===== src/rtl/mini_alu_pkg.sv =====
// Shared types and constants for the mini ALU scheduler.
// Opcodes, scheduler states and the latched command bundle.
package mini_alu_pkg;

  localparam logic [7:0] OP_NOP = 8'h00;
  localparam logic [7:0] OP_ADD = 8'h01;
  localparam logic [7:0] OP_SUB = 8'h02;
  localparam logic [7:0] OP_MUL = 8'h03;
  localparam logic [7:0] OP_DIV = 8'h04;
  localparam logic [7:0] OP_AND = 8'h05;
  localparam logic [7:0] OP_OR  = 8'h06;
  localparam logic [7:0] OP_XOR = 8'h07;
  localparam logic [7:0] OP_NOT = 8'h08;
  localparam logic [7:0] OP_SHL = 8'h09;
  localparam logic [7:0] OP_SHR = 8'h0A;
  localparam logic [7:0] OP_ROL = 8'h0B;
  localparam logic [7:0] OP_ROR = 8'h0C;
  localparam logic [7:0] OP_INC = 8'h0D;
  localparam logic [7:0] OP_DEC = 8'h0E;
  localparam logic [7:0] OP_CMP = 8'h0F;

  localparam int DIV_LATENCY = 18;

  typedef enum logic [2:0] {
    IDLE,
    ISSUE,
    CAPTURE,
    WAIT_DIV,
    RESP
  } sched_state_t;

  typedef struct packed {
    logic        id;
    logic [7:0]  op;
    logic [15:0] d0;
    logic [15:0] d1;
    logic [4:0]  shift;
  } cmd_t;

  function automatic logic op_legal(input logic [7:0] op);
    return (op[7:4] == 4'h0) && (op != OP_NOP);
  endfunction

endpackage


===== src/rtl/mini_alu_16bit_sched_rr_arb_2.sv =====
// Two-way round-robin arbiter, one-hot grant.
// Pointer records the last winner and moves only on accept.
module rr_arb_2 (
  input  logic       clk,
  input  logic       rst,
  input  logic [1:0] req,
  input  logic       accept,
  output logic [1:0] grant
);

  logic last_grant;

  always_comb begin
    grant = 2'b00;
    unique case (1'b1)
      (req == 2'b11): grant = last_grant ? 2'b01 : 2'b10;
      (req == 2'b01): grant = 2'b01;
      (req == 2'b10): grant = 2'b10;
      default:        grant = 2'b00;
    endcase
  end

  // Reset to "1 won last" so requester 0 goes first.
  always_ff @(posedge clk or negedge rst) begin
    if (!rst) begin
      last_grant <= 1'b1;
    end else if (accept) begin
      last_grant <= grant[1];
    end
  end

endmodule


===== src/rtl/mini_alu_16bit_sched.sv =====
// Round-robin command scheduler in front of the 16-bit mini ALU.
// Optional DIV watchdog: define MINI_ALU_SCHED_TIMEOUT_EN.
module mini_alu_16bit_sched
  import mini_alu_pkg::*;
#(
  parameter int DIV_TIMEOUT = 32
) (
  input  logic             clk,
  input  logic             rst,
  input  logic [1:0]       req_valid,
  output logic [1:0]       req_ready,
  input  logic [1:0][7:0]  req_op,
  input  logic [1:0][15:0] req_data0,
  input  logic [1:0][15:0] req_data1,
  input  logic [1:0][4:0]  req_shift,
  output logic             rsp_valid,
  input  logic             rsp_ready,
  output logic             rsp_id,
  output logic [31:0]      rsp_result,
  output logic             rsp_overflow,
  output logic             rsp_err,
  output logic [7:0]       alu_op,
  output logic [15:0]      alu_data0,
  output logic [15:0]      alu_data1,
  output logic [4:0]       alu_num_shift,
  output logic             alu_div_start,
  input  logic [31:0]      alu_result,
  input  logic             alu_overflow,
  input  logic             alu_valid
);

  sched_state_t state;
  cmd_t         sel;
  logic [1:0]   grant;
  logic         accept;
  logic         cmd_id;
  logic         fin;
  logic         fin_ovf;
  logic         fin_err;
  logic [31:0]  fin_res;
  logic         div_expired;

  assign accept    = (state == IDLE) && (|req_valid);
  assign req_ready = (rst && state == IDLE) ? grant : 2'b00;

  rr_arb_2 u_arb (
    .clk    (clk),
    .rst    (rst),
    .req    (req_valid),
    .accept (accept),
    .grant  (grant)
  );

  always_comb begin
    sel.id    = grant[1];
    sel.op    = req_op[grant[1]];
    sel.d0    = req_data0[grant[1]];
    sel.d1    = req_data1[grant[1]];
    sel.shift = req_shift[grant[1]];
  end

`ifdef MINI_ALU_SCHED_TIMEOUT_EN
  localparam int TW = $clog2(DIV_TIMEOUT) + 1;
  logic [TW-1:0] div_cnt;

  assign div_expired = (div_cnt == TW'(DIV_TIMEOUT - 1));

  always_ff @(posedge clk or negedge rst) begin
    if (!rst) begin
      div_cnt <= '0;
    end else if (state == ISSUE) begin
      div_cnt <= '0;
    end else if (state == WAIT_DIV && !alu_valid && !div_expired) begin
      div_cnt <= div_cnt + 1'b1;
    end
  end
`else
  logic unused_tmo;
  assign unused_tmo  = (DIV_TIMEOUT > 0);
  assign div_expired = 1'b0;
`endif

  // A late alu_valid beats the watchdog in the same cycle.
  always_comb begin
    fin     = 1'b0;
    fin_res = alu_result;
    fin_ovf = alu_overflow;
    fin_err = 1'b0;
    if (state == CAPTURE) begin
      fin = 1'b1;
    end else if (state == WAIT_DIV) begin
      if (alu_valid) begin
        fin = 1'b1;
      end else if (div_expired) begin
        fin     = 1'b1;
        fin_res = '0;
        fin_ovf = 1'b0;
        fin_err = 1'b1;
      end
    end
  end

  always_ff @(posedge clk or negedge rst) begin
    if (!rst) begin
      state         <= IDLE;
      cmd_id        <= 1'b0;
      rsp_valid     <= 1'b0;
      rsp_id        <= 1'b0;
      rsp_result    <= '0;
      rsp_overflow  <= 1'b0;
      rsp_err       <= 1'b0;
      alu_op        <= OP_NOP;
      alu_data0     <= '0;
      alu_data1     <= '0;
      alu_num_shift <= '0;
      alu_div_start <= 1'b0;
    end else begin
      alu_div_start <= 1'b0;
      unique case (state)
        IDLE: begin
          if (accept) begin
            cmd_id <= sel.id;
            if (op_legal(sel.op)) begin
              state         <= ISSUE;
              alu_op        <= sel.op;
              alu_data0     <= sel.d0;
              alu_data1     <= sel.d1;
              alu_num_shift <= sel.shift;
              alu_div_start <= (sel.op == OP_DIV);
            end else begin
              state        <= RESP;
              rsp_valid    <= 1'b1;
              rsp_id       <= sel.id;
              rsp_result   <= '0;
              rsp_overflow <= 1'b0;
              rsp_err      <= 1'b1;
            end
          end
        end
        ISSUE: begin
          state <= (alu_op == OP_DIV) ? WAIT_DIV : CAPTURE;
        end
        CAPTURE, WAIT_DIV: begin
          if (fin) begin
            state         <= RESP;
            rsp_valid     <= 1'b1;
            rsp_id        <= cmd_id;
            rsp_result    <= fin_res;
            rsp_overflow  <= fin_ovf;
            rsp_err       <= fin_err;
            alu_op        <= OP_NOP;
            alu_data0     <= '0;
            alu_data1     <= '0;
            alu_num_shift <= '0;
          end
        end
        RESP: begin
          if (rsp_ready) begin
            rsp_valid <= 1'b0;
            state     <= IDLE;
          end
        end
        default: state <= IDLE;
      endcase
    end
  end

endmodule


===== config.mk =====
export PLATFORM = ihp-sg13g2
export DESIGN_NAME = mini_alu_16bit_sched
export DESIGN_NICKNAME = d
export VERILOG_FILES = /design/src/rtl/mini_alu_pkg.sv /design/src/rtl/mini_alu_16bit_sched_rr_arb_2.sv /design/src/rtl/mini_alu_16bit_sched.sv
export SDC_FILE = /design/constraint.sdc
export NUM_CORES = 1
export LEC_CHECK = 0
export BUFFER_PORTS_ARGS = -buffer_cell sg13g2_buf_2
export CAP_MARGIN = 20
export CORE_UTILIZATION = 40
export CTS_CLUSTER_DIAMETER = 150
export DETAILED_ROUTE_END_ITERATION = 12
export HOLD_SLACK_MARGIN = 0.15
export PLACE_DENSITY = 0.76
export REMOVE_ABC_BUFFERS = 1
export SLEW_MARGIN = 20
export SYNTH_ARGS = -nofsm -noshare
export SYNTH_HDL_FRONTEND = slang
export SYNTH_SLANG_ARGS = --single-unit

===== constraint.sdc =====
create_clock -name clk -period 1.5 [get_ports clk]
set_input_delay 0.075 -clock clk [delete_from_list [all_inputs] [get_ports clk]]
set_output_delay 0.075 -clock clk [all_outputs]
set_load 0.02 [all_outputs]

==> results, run 1 <==
- The number of storage elements in the synthesis netlist is 87.
- The core footprint is 18,700 um^2.
- The share of synthesized area in the top cell type comes to 55.7%.
- Relative to the synthesized area, the layout overhead comes to 61.0%.
- The net count of the finished layout is 928.
- The number of warning messages in the yosys log is 1.
- The fraction of layout instances using a drive strength above 1 is 32.8%.
- Among all cell types in the netlist, the one instantiated most often is dfrbpq_1.
- The period utilization is 95.4%.
- The number of hold violations in the final report is 0.
- The number of search-and-repair iterations in the first detailed-routing pass is 4.
- IR analysis of the VDD net gives a maximum drop of 8900 uV.
- The first routing iteration left 336 violations.
- The total design power is 0.00779 W.
- TritonCTS built the clock tree.
- The number of distinct standard cells referenced by the synthesized netlist is 30.
- The standard cell with the maximum stage delay on the critical path is a221oi_1.
- The critical path data arrival time is 1.66 ns.
- The HPWL reported at the end of detailed placement is 15,800 um.
- Clock-pin slew was measured on the worst setup and hold paths at 0.04 ns.
- The share of total power in sequential cells is 53.4%.
- The number of tap cells inserted is 0.
- By instance count, the cell type seen most on the critical path is buf_2.
- The H-tree was split into 4 levels.
- TritonCTS created 17 clock buffers.
- The number of cells on the worst hold path is 1.
- The commonest register cell after synthesis is dfrbpq_1.
- Counting cells, the worst reg-to-reg path comes to 8.
- Of all cell types, the one taking the most synthesized area is dfrbpq_1.
- Across all hold checks on the routed design, the worst slack comes to 0.283 ns.
- Setup repair after global routing left no endpoint under its margin.
- The combinational family with the most area after synthesis is simple AND/OR/NAND/NOR gates.
- The flow ran to the end, but the final reports show violations.
- Multiplexer cells account for 8.78% of the synthesized area.
- For flop-to-flop paths, the worst setup slack is 0.07 ns.
- In this run the remaining antenna-violating nets after routing total 0.
- Dividing the detail-routed wire length by the instance count gives 30.3 um.
- Once the floorplan was initialized, standard cells occupied 40.8% of the core.
- Data on the critical path is required at its endpoint by 1.73 ns.
- The minimum setup slack in the final design is 0.0683 ns.
- The checks that failed: fanout limit.
- Sorting the synthesized cells by area gives the leading types as dfrbpq_1, mux2_1, nand2_1, a21o_1, a21oi_1.
- The gate count after technology mapping is 408.
- In the synthesized netlist, the cells that appear most often are dfrbpq_1, nand2_1, a21o_1.
- The internal power consumption is 0.00592 W.
- In this run the mean area of a mapped cell was 18.7 um^2.
- Summed over all nets, the switching power comes to 0.00186 W.
- The number of I/O port buffers is 212.
- Cells fill 65.7% of the core in the end.
- In this run the count of I/O pins placed on the die edge is 213.
- The final critical path time including I/O delays and setup is 1.43 ns.
- The worst-case headroom to the max-slew limit is 90.7%.
- The switching fraction of total power is 23.9%.
- The total area of multi-input combinational cells is 3030 um^2.
- The repair_antennas step left the layout with diodes totalling 0.
- The worst slack at placement is -0.0871 ns.
- Summing the areas of all compound-gate instances in the mapped netlist gives 13.6% of the synthesized area.
- The overall via count from detail_route is 4,631.
- The number of max-fanout violations in the final report was 1.
- The all-layer global routing usage is 10.9%.
- The pin count of the biggest net entering global routing is 17.
- The cell area after technology mapping is 7650 um^2.
- The largest fanout on the critical path is 8.
- The cell sitting at the root of the clock tree is a buf_4.
- Registers take 4260 um^2.
- The number of clock sinks is 87.
- The first global-routing pass estimated 36,300 um of wire.
- Of the total synthesized cell area, the portion taken by XOR and XNOR cells is 0%.
- The total length of routed wires is 24,400 um.
- The endpoint identified for the worst register-to-register timing path is alu_data0[12].
- The maximum buffer depth of the clock tree is 2.
- The worst clock skew is 0.00680 ns.
- Excluding fillers, the count of instances in the completed layout stands at 806.
- The worst min-delay path class is reg2reg.
- Derived from the worst setup path, the maximum achievable clock frequency is 698 MHz.
- The filler cells instantiated in the layout total 828.
- The congestion estimate from routability-driven global placement came to 0.617.
- At the pin with the least slew margin, the transition time is 0.234 ns.
- The category of the critical setup timing path is reg2reg.
- STA classifies the critical path endpoint as a register.
- Setup violations remaining at the end of the flow were counted as 0.
- After detailed placement, the design holds a cell count of 650.
- In this run the power density over the cells is 632 nW/um^2.
- The count of pins over their slew limit is 0.
- The number of violations of the max-capacitance limit is 0.
- On the worst path, the slowest cell contributes a delay of 0.25 ns.
- After detailed routing, the number of vias per cell comes to 5.75.
- The chip height is 173 um.
- The detailed-route DRC error count is 0.
- STA classifies the critical path startpoint as a register.
- The combinational share of power is 28.1%.
- The clock insertion delay at the later pin of the skew report is 0.34 ns.
- The kind of cell with the highest combined delay on the critical path is compound AO/OA/AOI/OAI gates.
- The number of antenna violations at the first check in global routing is 0.
- Of the total power, the clock network draws 18.5%.
- The total overflow reported by the global router is 0.
- The overall die area is 30,000 um^2.
- The floorplan has 36 rows.
- After synthesis, flip-flops and latches occupy 55.7% of the total area.
- The via count of the first global-routing pass is 4,723.
- The hold path startpoint is alu_op[6].
- The total buffers and inverters traversed by the critical path is 3.
- The path with the worst hold slack has its endpoint at alu_op[6].
- The width of the chip is 173 um.
- The static leakage power is 531 nW.
- The reg-to-reg startpoint is u_arb.last_grant.
- The simple-gate share of the synthesized area is 17.2%.
- Walking the worst path, the cells encountered are nand2b_2 > a221oi_1 > buf_2 > o21ai_1 > buf_8 > buf_2 > a21oi_1 > a21o_1.
timing repair:
item	4_1_cts	5_1_grt
resized for setup	1	17
setup buffers	1	4
hold endpoints to repair	91	1
hold buffers	125	1
setup endpoints to repair	8	39
pin swaps	1	4
routing by layer:
| metal | part of all wire (%) | vias up | wire, um | global-route usage, % |
|---|---|---|---|---|
| Metal5 | 0 | - | 0 | 0 |
| Metal2 | 53 | 2169 | 13000 | 29.3 |
| Metal3 | 39 | 222 | 9630 | 14.9 |
| Metal1 | - | 2240 | - | - |
| Metal4 | 7.2 | 0 | 1760 | 1.30 |
power groups by stage:
stage	Clock, W	Sequential, W	Combinational (W)
final	0.00144	0.00416	0.00219
after global routing	0.00156	0.00420	0.00232
after CTS	0.00146	0.00416	0.00210
after detailed placement	0	0.00419	0.00188
after global placement	0	0.00418	0.00185
after floorplan	0	0.00445	0.000811
how the worst max path moves through the flow:
stage / startpoint / slack, ns / endpoint / cells after the start
6_report: u_arb.last_grant / 0.07 / alu_data0[12] / 8
5_1_grt: u_arb.last_grant / 0.007 / alu_data0[12] / 8
3_3_place_gp: u_arb.last_grant / 0.10 / rsp_result[14] / 7
2_1_floorplan: u_arb.last_grant / -0.92 / rsp_err / 5
4_1_cts: u_arb.last_grant / 0.03 / alu_data1[8] / 7
3_5_place_dp: u_arb.last_grant / -0.09 / rsp_result[25] / 8
worst register-to-register path, stage by stage (launching register included):
cell      delay, ns
dfrbpq_1       0.19
nand2b_2       0.15
a221oi_1       0.25
buf_2          0.15
o21ai_1        0.13
buf_8          0.13
buf_2          0.12
a21oi_1        0.11
a21o_1         0.10
stage by stage:
stage / area (um^2) / TNS [ns]
after floorplan: 7310 / -39.56
after global placement: 9730 / 0
after detailed placement: 9740 / -0.625
after CTS: 12200 / 0
after global routing: 12300 / 0
final: 12300 / 0
state kept, by name, summed over array words and instances, names as in the netlist:
name,count
u_arb.last_grant,1
alu_num_shift,5
state,3
cmd_id,1
alu_data1,16
rsp_id,1
rsp_result,32
rsp_overflow,1
alu_data0,16
rsp_err,1
rsp_valid,1
alu_op,8
alu_div_start,1
logic make-up (layout without fill, tap and decap cells):
group / Yosys count / in the layout
AND/OR/NAND/NOR: 157 / 157
AO/OA/AOI/OAI: 97 / 97
flip-flops: 87 / 87
multiplexers: 37 / 37
buffers and inverters: 30 / 428
placed cells by master, fill, tap and decap left out, drive strengths merged:
cell and n:
nor2 5, dfrbpq 87, a21oi 41, and4 1, nor2b 2, nand2b 5, inv 13, mux2 37
dlygate4sd3 125, a22oi 2, nand2 86, and2 41, or3 1, nor3 7, or4 2, a221oi 1
and3 1, nand3 1, buf 290, nand4 1, nor4 2, a21o 42, or2 2, o21ai 11
final cells by class:
class,count,share of cell area (%)
Clock buffer,17,3.18
Clock inverter,9,0.398
Inverter,4,0.177
Multi-Input combinational cell,291,24.6
Sequential cell,87,34.6
Timing Repair Buffer,398,37.0
Power figures use the tool's default switching activity.
==> inputs of run 2 (changes only) <==
--- a/config.mk
+++ b/config.mk
@@ -7,6 +7,7 @@
 export LEC_CHECK = 0
 export BUFFER_PORTS_ARGS = -buffer_cell sg13g2_buf_2
 export CAP_MARGIN = 20
+export CORE_ASPECT_RATIO = 1.75
 export CORE_UTILIZATION = 40
 export CTS_CLUSTER_DIAMETER = 150
 export DETAILED_ROUTE_END_ITERATION = 12
==> constraint.sdc (replaced) <==
create_clock -name clk -period 1.5 [get_ports clk]
set_input_delay 0.15 -clock clk [delete_from_list [all_inputs] [get_ports clk]]
set_output_delay 0.15 -clock clk [all_outputs]
set_load 0.02 [all_outputs]
==> results, run 2 (synthesis results as in run 1) <==
- The final critical path time including I/O delays and setup is 1.41 ns.
- Setup violations remaining at the end of the flow were counted as 0.
- The number of H-tree levels is 4.
- After detailed routing, the average wire length per cell comes to 31.3 um.
- The Metal4 wire length is 2090 um.
- After layout, the worst setup slack is 0.0875 ns.
- The number of buffers added by the clock tree synthesis step is 17.
- The maximum buffer depth of the clock tree is 2.
- The die is 218 um tall.
- The initialized floorplan defines 48 standard-cell rows.
- The initial core utilization is 40.5%.
- The number of I/O port buffers is 212.
- The number of gates given a new drive strength after cts is 0.
- The number of search-and-repair iterations in the first detailed-routing pass is 4.
- The clock insertion delay at the later pin of the skew report is 0.29 ns.
- For this run, the top clock speed supported by timing is 708 MHz.
- Dividing the final minimum period by the clock period gives 94.2%.
- The number of max-fanout violations in the final report is 1.
- The detailed-route DRC error count is 0.
- The repair_antennas step left the layout with diodes totalling 0.
- In this run the tightest slew margin relative to its limit is 86.4%.
- The largest registers in the layout are rsp_result x32, alu_data0 x16, alu_data1 x16.
- The standard cell with the maximum stage delay on the critical path is mux2_1.
- The clock tree from TritonCTS is built.
- Global routing finished with a remaining overflow of 0.
- The die is 140 um wide.
- The count of pins over their slew limit is 0.
- The multi-input combinational cells in the finished layout cover a total of 3020 um^2.
- During tapcell insertion the tool placed 0 well taps.
- The die covers 30,400 um^2.
- The number of hold violations in the final report came to 0.
- In this run the power density over the cells is 693 nW/um^2.
- The setup path with the least slack is of type reg2reg.
- The checks that failed: fanout limit.
- The total length of routed wires is 25,200 um.
- The maximum vdd drop is 8630 uV.
- The sort of element at the start of the critical path is a register.
- The area added between synthesis and finish is 63.7%.
- The HPWL reported at the end of detailed placement is 16,300 um.
- The flow ran to the end, but the final reports show violations.
- The global-route wire length before repair is 37,800 um.
- STA classifies the critical path endpoint as a register.
- The overall via count from detail_route is 4,667.
- The critical path data arrival time is 1.59 ns.
- The critical path goes through nand2b_2 > a221oi_1 > buf_2 > nor2_2 > o21ai_1 > buf_8 > buf_2 > mux2_1.
- Entering global routing, the biggest net connects 17 pins.
- The per-cell via count in the routed design is 5.80.
- The top-level I/O count is 213.
- In this run the worst hold path is classified as in2reg.
- Before CTS, the worst setup slack after placement is -0.0236 ns.
- The library cell used most frequently in the layout, excluding fill and tap cells, is buf_2.
- Setup repair after global routing left no endpoint under its margin.
- The via count of the first global-routing pass was 4,821.
- In the detailed route, the total length drawn on Metal3 is 9550 um.
- The dominant cell type by count on the critical path is buf_2.
- The number of clock sinks is 87.
- The post-detailed-route count of antenna-violating nets is 0.
- Cells with a size suffix above 1 make up 32.0% of the layout.
- Of all nets on the critical path, the largest fanout is 8.
- On the worst path, the slowest cell contributes a delay of 0.19 ns.
- Clock-pin slew was measured on the worst setup and hold paths at 0.03 ns.
- At the pin with the least slew margin, the transition time is 0.341 ns.
- The tree is rooted in a buf_8.
- At the worst endpoint, the required time is 1.67 ns.
- The register with the most flip-flops in the layout has 32 of them.
- The register with the most flip-flops in the final layout is rsp_result.
- Cells fill 66.2% of the core in the end.
- The initial DRC count is 362.
- The number of antenna violations at the first check in global routing is 0.
- The total of fill cells in the finished design is 850.
- Between clock sinks in the finished design, the worst skew comes to 0.00449 ns.
- Global routing used 11.5% of the available tracks across all layers.
- Summing all flip-flop and latch instances after layout gives 4260 um^2.
- After detailed routing, the wire length on Metal2 is 13,500 um.
- At the end of routability-driven placement, the weighted congestion stood at 0.587.
- The static leakage power is 528 nW.
- The core footprint is 18,900 um^2.
- The net count of the finished layout is 926.
- Max-cap violations in this run came to 0.
- The library cells used most frequently in the layout, excluding fill and tap cells, are buf_2, dlygate4sd3_1, dfrbpq_1.
==> run 2: per-layer routing <==
metal,vias to the layer above,part of all wire [%],track usage (%)
Metal1,2243,-,-
Metal2,2169,54,31.2
Metal3,251,38,14.9
Metal4,4,8.3,2.01
Metal5,-,0.036,0
==> run 2: layout make-up <==
type	count	share of cell area, %
Clock buffer	17	5.99
Sequential cell	87	34.0
Clock inverter	9	0.391
Multi-Input combinational cell	291	24.2
Inverter	4	0.174
Timing Repair Buffer	396	35.2
==> run 2: timing repair <==
action,4_1_cts,5_1_grt
endpoints found under the setup margin,0,43
setup buffers,0,3
hold endpoints to repair,84,0
hold buffers,118,0
==> run 2: critical path: cells and delay by family (launching register included) <==
kind	cells	cell delay, ns
compound gates	2	0.31
buf+inv	3	0.41
flops	1	0.18
mux	1	0.19
simple gates	2	0.19
==> run 2: worst paths after layout <==
check                      depth (start not counted)             end  slack (ns)             start
hold reg to reg                                    1       alu_op[4]        0.29         alu_op[4]
setup / recovery                                   8  rsp_result[19]        0.09  u_arb.last_grant
hold / removal                                     4    alu_data1[4]        0.17      req_data1[4]
min in group asynchronous                          2   alu_data0[10]        0.50               rst
setup reg to reg                                   8  rsp_result[19]        0.09  u_arb.last_grant
max in group asynchronous                          4  rsp_result[23]        0.51               rst
==> run 2: where the power goes <==
group / switching (W) / internal, W
clock: 0.000740 / 0.00161
combinational: 0.00105 / 0.00110
sequential: 0.000220 / 0.00395
==> run 2: per-stage QoR <==
step / setup TNS (ns) / instances / hold WS (ns) / power [W] / cell area, um^2
3_3_place_gp: 0 / 657 / 0.280 / 0.00603 / 9760
2_1_floorplan: -40.97 / 382 / 0.247 / 0.00526 / 7310
3_5_place_dp: -0.118 / 657 / 0.283 / 0.00608 / 9760
6_report: 0 / 804 / 0.170 / 0.00867 / 12500
5_1_grt: 0 / 804 / 0.177 / 0.00900 / 12500
4_1_cts: 0 / 801 / 0.153 / 0.00867 / 12500
==> inputs of run 3 (changes only) <==
--- a/config.mk
+++ b/config.mk
@@ -7,12 +7,14 @@
 export LEC_CHECK = 0
 export BUFFER_PORTS_ARGS = -buffer_cell sg13g2_buf_2
 export CAP_MARGIN = 20
+export CELL_PAD_IN_SITES_DETAIL_PLACEMENT = 1
+export CELL_PAD_IN_SITES_GLOBAL_PLACEMENT = 1
 export CORE_ASPECT_RATIO = 1.75
-export CORE_UTILIZATION = 40
+export CORE_UTILIZATION = 37
 export CTS_CLUSTER_DIAMETER = 150
 export DETAILED_ROUTE_END_ITERATION = 12
 export HOLD_SLACK_MARGIN = 0.15
-export PLACE_DENSITY = 0.76
+export PLACE_DENSITY = 0.88
 export REMOVE_ABC_BUFFERS = 1
 export SLEW_MARGIN = 20
 export SYNTH_ARGS = -nofsm -noshare
==> results, run 3 (synthesis results as in run 1) <==
- The hold path startpoint is req_data1[20].
- The power density over cell area is 705 nW/um^2.
- The worst slack at placement is 0.00691 ns.
- The share of the core filled with cells in the final layout is 62.3%.
- The number of I/O port buffers is 212.
- The analysis attributes to cell leakage a power of 510 nW.
- The largest register by flop count is rsp_result.
- The initial core utilization is 38.2%.
- The dominant cell type by count on the critical path is buf_2.
- The number of max-fanout violations in the final report is 1.
- The number of clock sinks is 87.
- The worst setup path is of the in2reg kind.
- The detailed-route wire length per cell is 36.6 um.
- The placer's final routability congestion estimate is 0.594.
- The worst-case headroom to the max-slew limit is 90.6%.
- The all-layer global routing usage is 12.2%.
- The required time at the endpoint of the critical path is 1.68 ns.
- For the final database, setup skew stands at 0.00855 ns.
- The clock input transition at the sequential cells of the worst setup and hold paths is 0.03 ns.
- The clock group share of total power is 27.0%.
- The first detailed-routing pass ran for 4 iterations.
- The number of antenna violations at the first check in global routing is 0.
- The clock tree from TritonCTS is built.
- In this run the horizontal extent of the chip is 144 um.
- Per report_power, the sequential group accounts for 47.7% of the total.
- The share of total power dissipated in combinational logic is 25.3%.
- The worst path meets setup with 0.0254 ns of slack.
- The Metal3 track demand over resource is 16.1%.
- STA puts the critical path data arrival time at 1.65 ns.
- The core footprint is 20,000 um^2.
- Entering global routing, the biggest net connects 17 pins.
- The largest registers in the layout are rsp_result x32, alu_data0 x16, alu_data1 x16.
- The die covers 32,300 um^2.
- The number of antenna diodes in the final layout is 0.
- No sink is reached through more buffers than the 2 on the longest clock path.
- In this run the remaining antenna-violating nets after routing total 0.
- The start point of the critical path is req_op[0].
- The combined flip-flop and latch cell area is 4260 um^2.
- The number of hold violations in the final report was 0.
- For this run, the top clock speed supported by timing is 678 MHz.
- The number of tap cells inserted is 0.
- After the last flow step, the layout net total stands at 919.
- The reg-to-reg startpoint is u_arb.last_grant.
- Among cell families on the critical path, the largest total delay comes from buffers and inverters.
- The H-tree was split into 4 levels.
- For this block, the via count after detailed routing is 4,811.
- In this run the worst path has a maximum fanout of 8.
- The global-route wire length before repair is 42,300 um.
- The chip height is 225 um.
- The library cell used most frequently in the layout, excluding fill and tap cells, is buf_2.
- The flow ran to the end, but the final reports show violations.
- Setup violations remaining at the end of the flow were counted as 0.
- The layout has 1,236 filler cells.
- Among all stages on the critical path, the largest delay is contributed by dlygate4sd3_1.
- STA classifies the critical path endpoint as a register.
- The critical path goes through dlygate4sd3_1 > buf_2 > nor3_2 > a221oi_1 > buf_1 > nor3_1 > nand2b_1 > buf_4 > buf_2 > mux2_1.
- The later pin in the worst-skew pair is clocked with a latency of 0.30 ns.
- The total overflow reported by the global router is 0.
- The via count of the first global-routing pass is 4,971.
- The area added between synthesis and finish is 63.0%.
- Setup repair after global routing left no endpoint under its margin.
- In the final layout, the multi-input gates occupy 3030 um^2.
- 213 I/O pins were placed.
- The layer with the highest usage after global routing is Metal2.
- The total design power is 0.00879 W.
- The net switching component of the power is 0.00211 W.
- The sort of element at the start of the critical path is a primary input.
- The switching fraction of total power is 24.0%.
- Global routing consumed, on the Metal2 layer, 33.1% of the routing resources.
- In the global route stage, Metal4 resource usage came out at 0.967%.
- The initial DRC count is 284.
- The number of buffers added by the clock tree synthesis step is 17.
- The register with the most flip-flops in the layout has 32 of them.
- The detailed-route DRC error count is 0.
- The checks that failed: fanout limit.
- The per-cell via count in the routed design is 6.04.
- The period utilization is 98.3%.
- The total length of routed wires is 29,200 um.
- The cell at the root of the clock tree is buf_8.
- In this run the worst hold path is classified as in2reg.
- The post-route netlist has 31.5% of its cells at a drive strength greater than 1.
- The HPWL reported at the end of detailed placement is 18,300 um.
- The critical path contains buffers and inverters numbering 5 combined.
- The maximum vdd drop is 12,500 uV.
- The slew of the pin with the lowest slew margin is 0.237 ns.
- The count of pins over their slew limit came to 0.
- After floorplanning, the core was divided into 49 placement rows.
- The internal power consumption is 0.00668 W.
- Max-cap violations in this run came to 0.
- The maximum single-stage delay on the critical path is 0.38 ns.
- Leaving out fill and tap cells, the most frequent cells in the layout are buf_2, dlygate4sd3_1, dfrbpq_1.
- After layout, the minimum clock period comes to 1.47 ns.
==> run 3: cell types whose count changed in the layout (fill, tap and decap cells not counted), sizes merged <==
| cell | delta |
|---|---|
| buf | -5 |
| dlygate4sd3 | -2 |
==> run 3: timing repair <==
item                       in CTS  in global routing
setup buffers                   0                  1
hold endpoints to repair       79                  1
setup endpoints to repair       0                 29
resized for setup               0                  6
hold buffers                  115                  1
==> run 3: per-layer routing <==
layer	vias up	wire length (um)
Metal1	2228	-
Metal3	189	11400
Metal5	-	0
Metal4	0	1590
Metal2	2394	16200
==> run 3: cell type report <==
class / count / area share (%)
inverters: 4 / 0.175
repair buffers: 389 / 34.9
multi-input cells: 291 / 24.3
flip-flops and latches: 87 / 34.2
clock inverters: 9 / 0.393
clock buffers: 17 / 6.01
==> run 3: path summary, 6_finish.rpt <==
| kind | to | slack (ns) | cells after the start |
|---|---|---|---|
| min in group asynchronous | cmd_id | 0.25 | 2 |
| max in group asynchronous | rsp_result[12] | 0.87 | 3 |
| min reg2reg | alu_op[7] | 0.29 | 1 |
| min | alu_data1[4] | 0.19 | 4 |
| max reg2reg | rsp_result[21] | 0.15 | 7 |
| max | alu_data1[4] | 0.03 | 10 |
==> run 3: power groups by stage <==
stage          clock network (W)  registers [W]  logic [W]
4_1_cts                  0.00238        0.00417    0.00215
5_1_grt                  0.00250        0.00423    0.00236
3_5_place_dp                   0        0.00419    0.00195
6_report                 0.00237        0.00419    0.00222
3_3_place_gp                   0        0.00416    0.00189
2_1_floorplan                  0        0.00445   0.000811
==> run 3: per-stage QoR <==
stage          setup TNS, ns  hold WS (ns)  instances  instance area (um^2)
2_1_floorplan         -40.97         0.247        382                  7310
3_3_place_gp               0         0.278        654                  9750
3_5_place_dp               0         0.285        654                  9750
4_1_cts                    0         0.152        795                 12400
5_1_grt                    0         0.164        797                 12500
6_report                   0         0.186        797                 12500
==> run 3: worst min-delay path: cells and delay by family <==
family                 cells  cell delay (ns)
muxes                      1             0.12
AOI/OAI and AO/OA          1             0.07
buffers and inverters      1             0.06
and+or+nand+nor            1             0.04
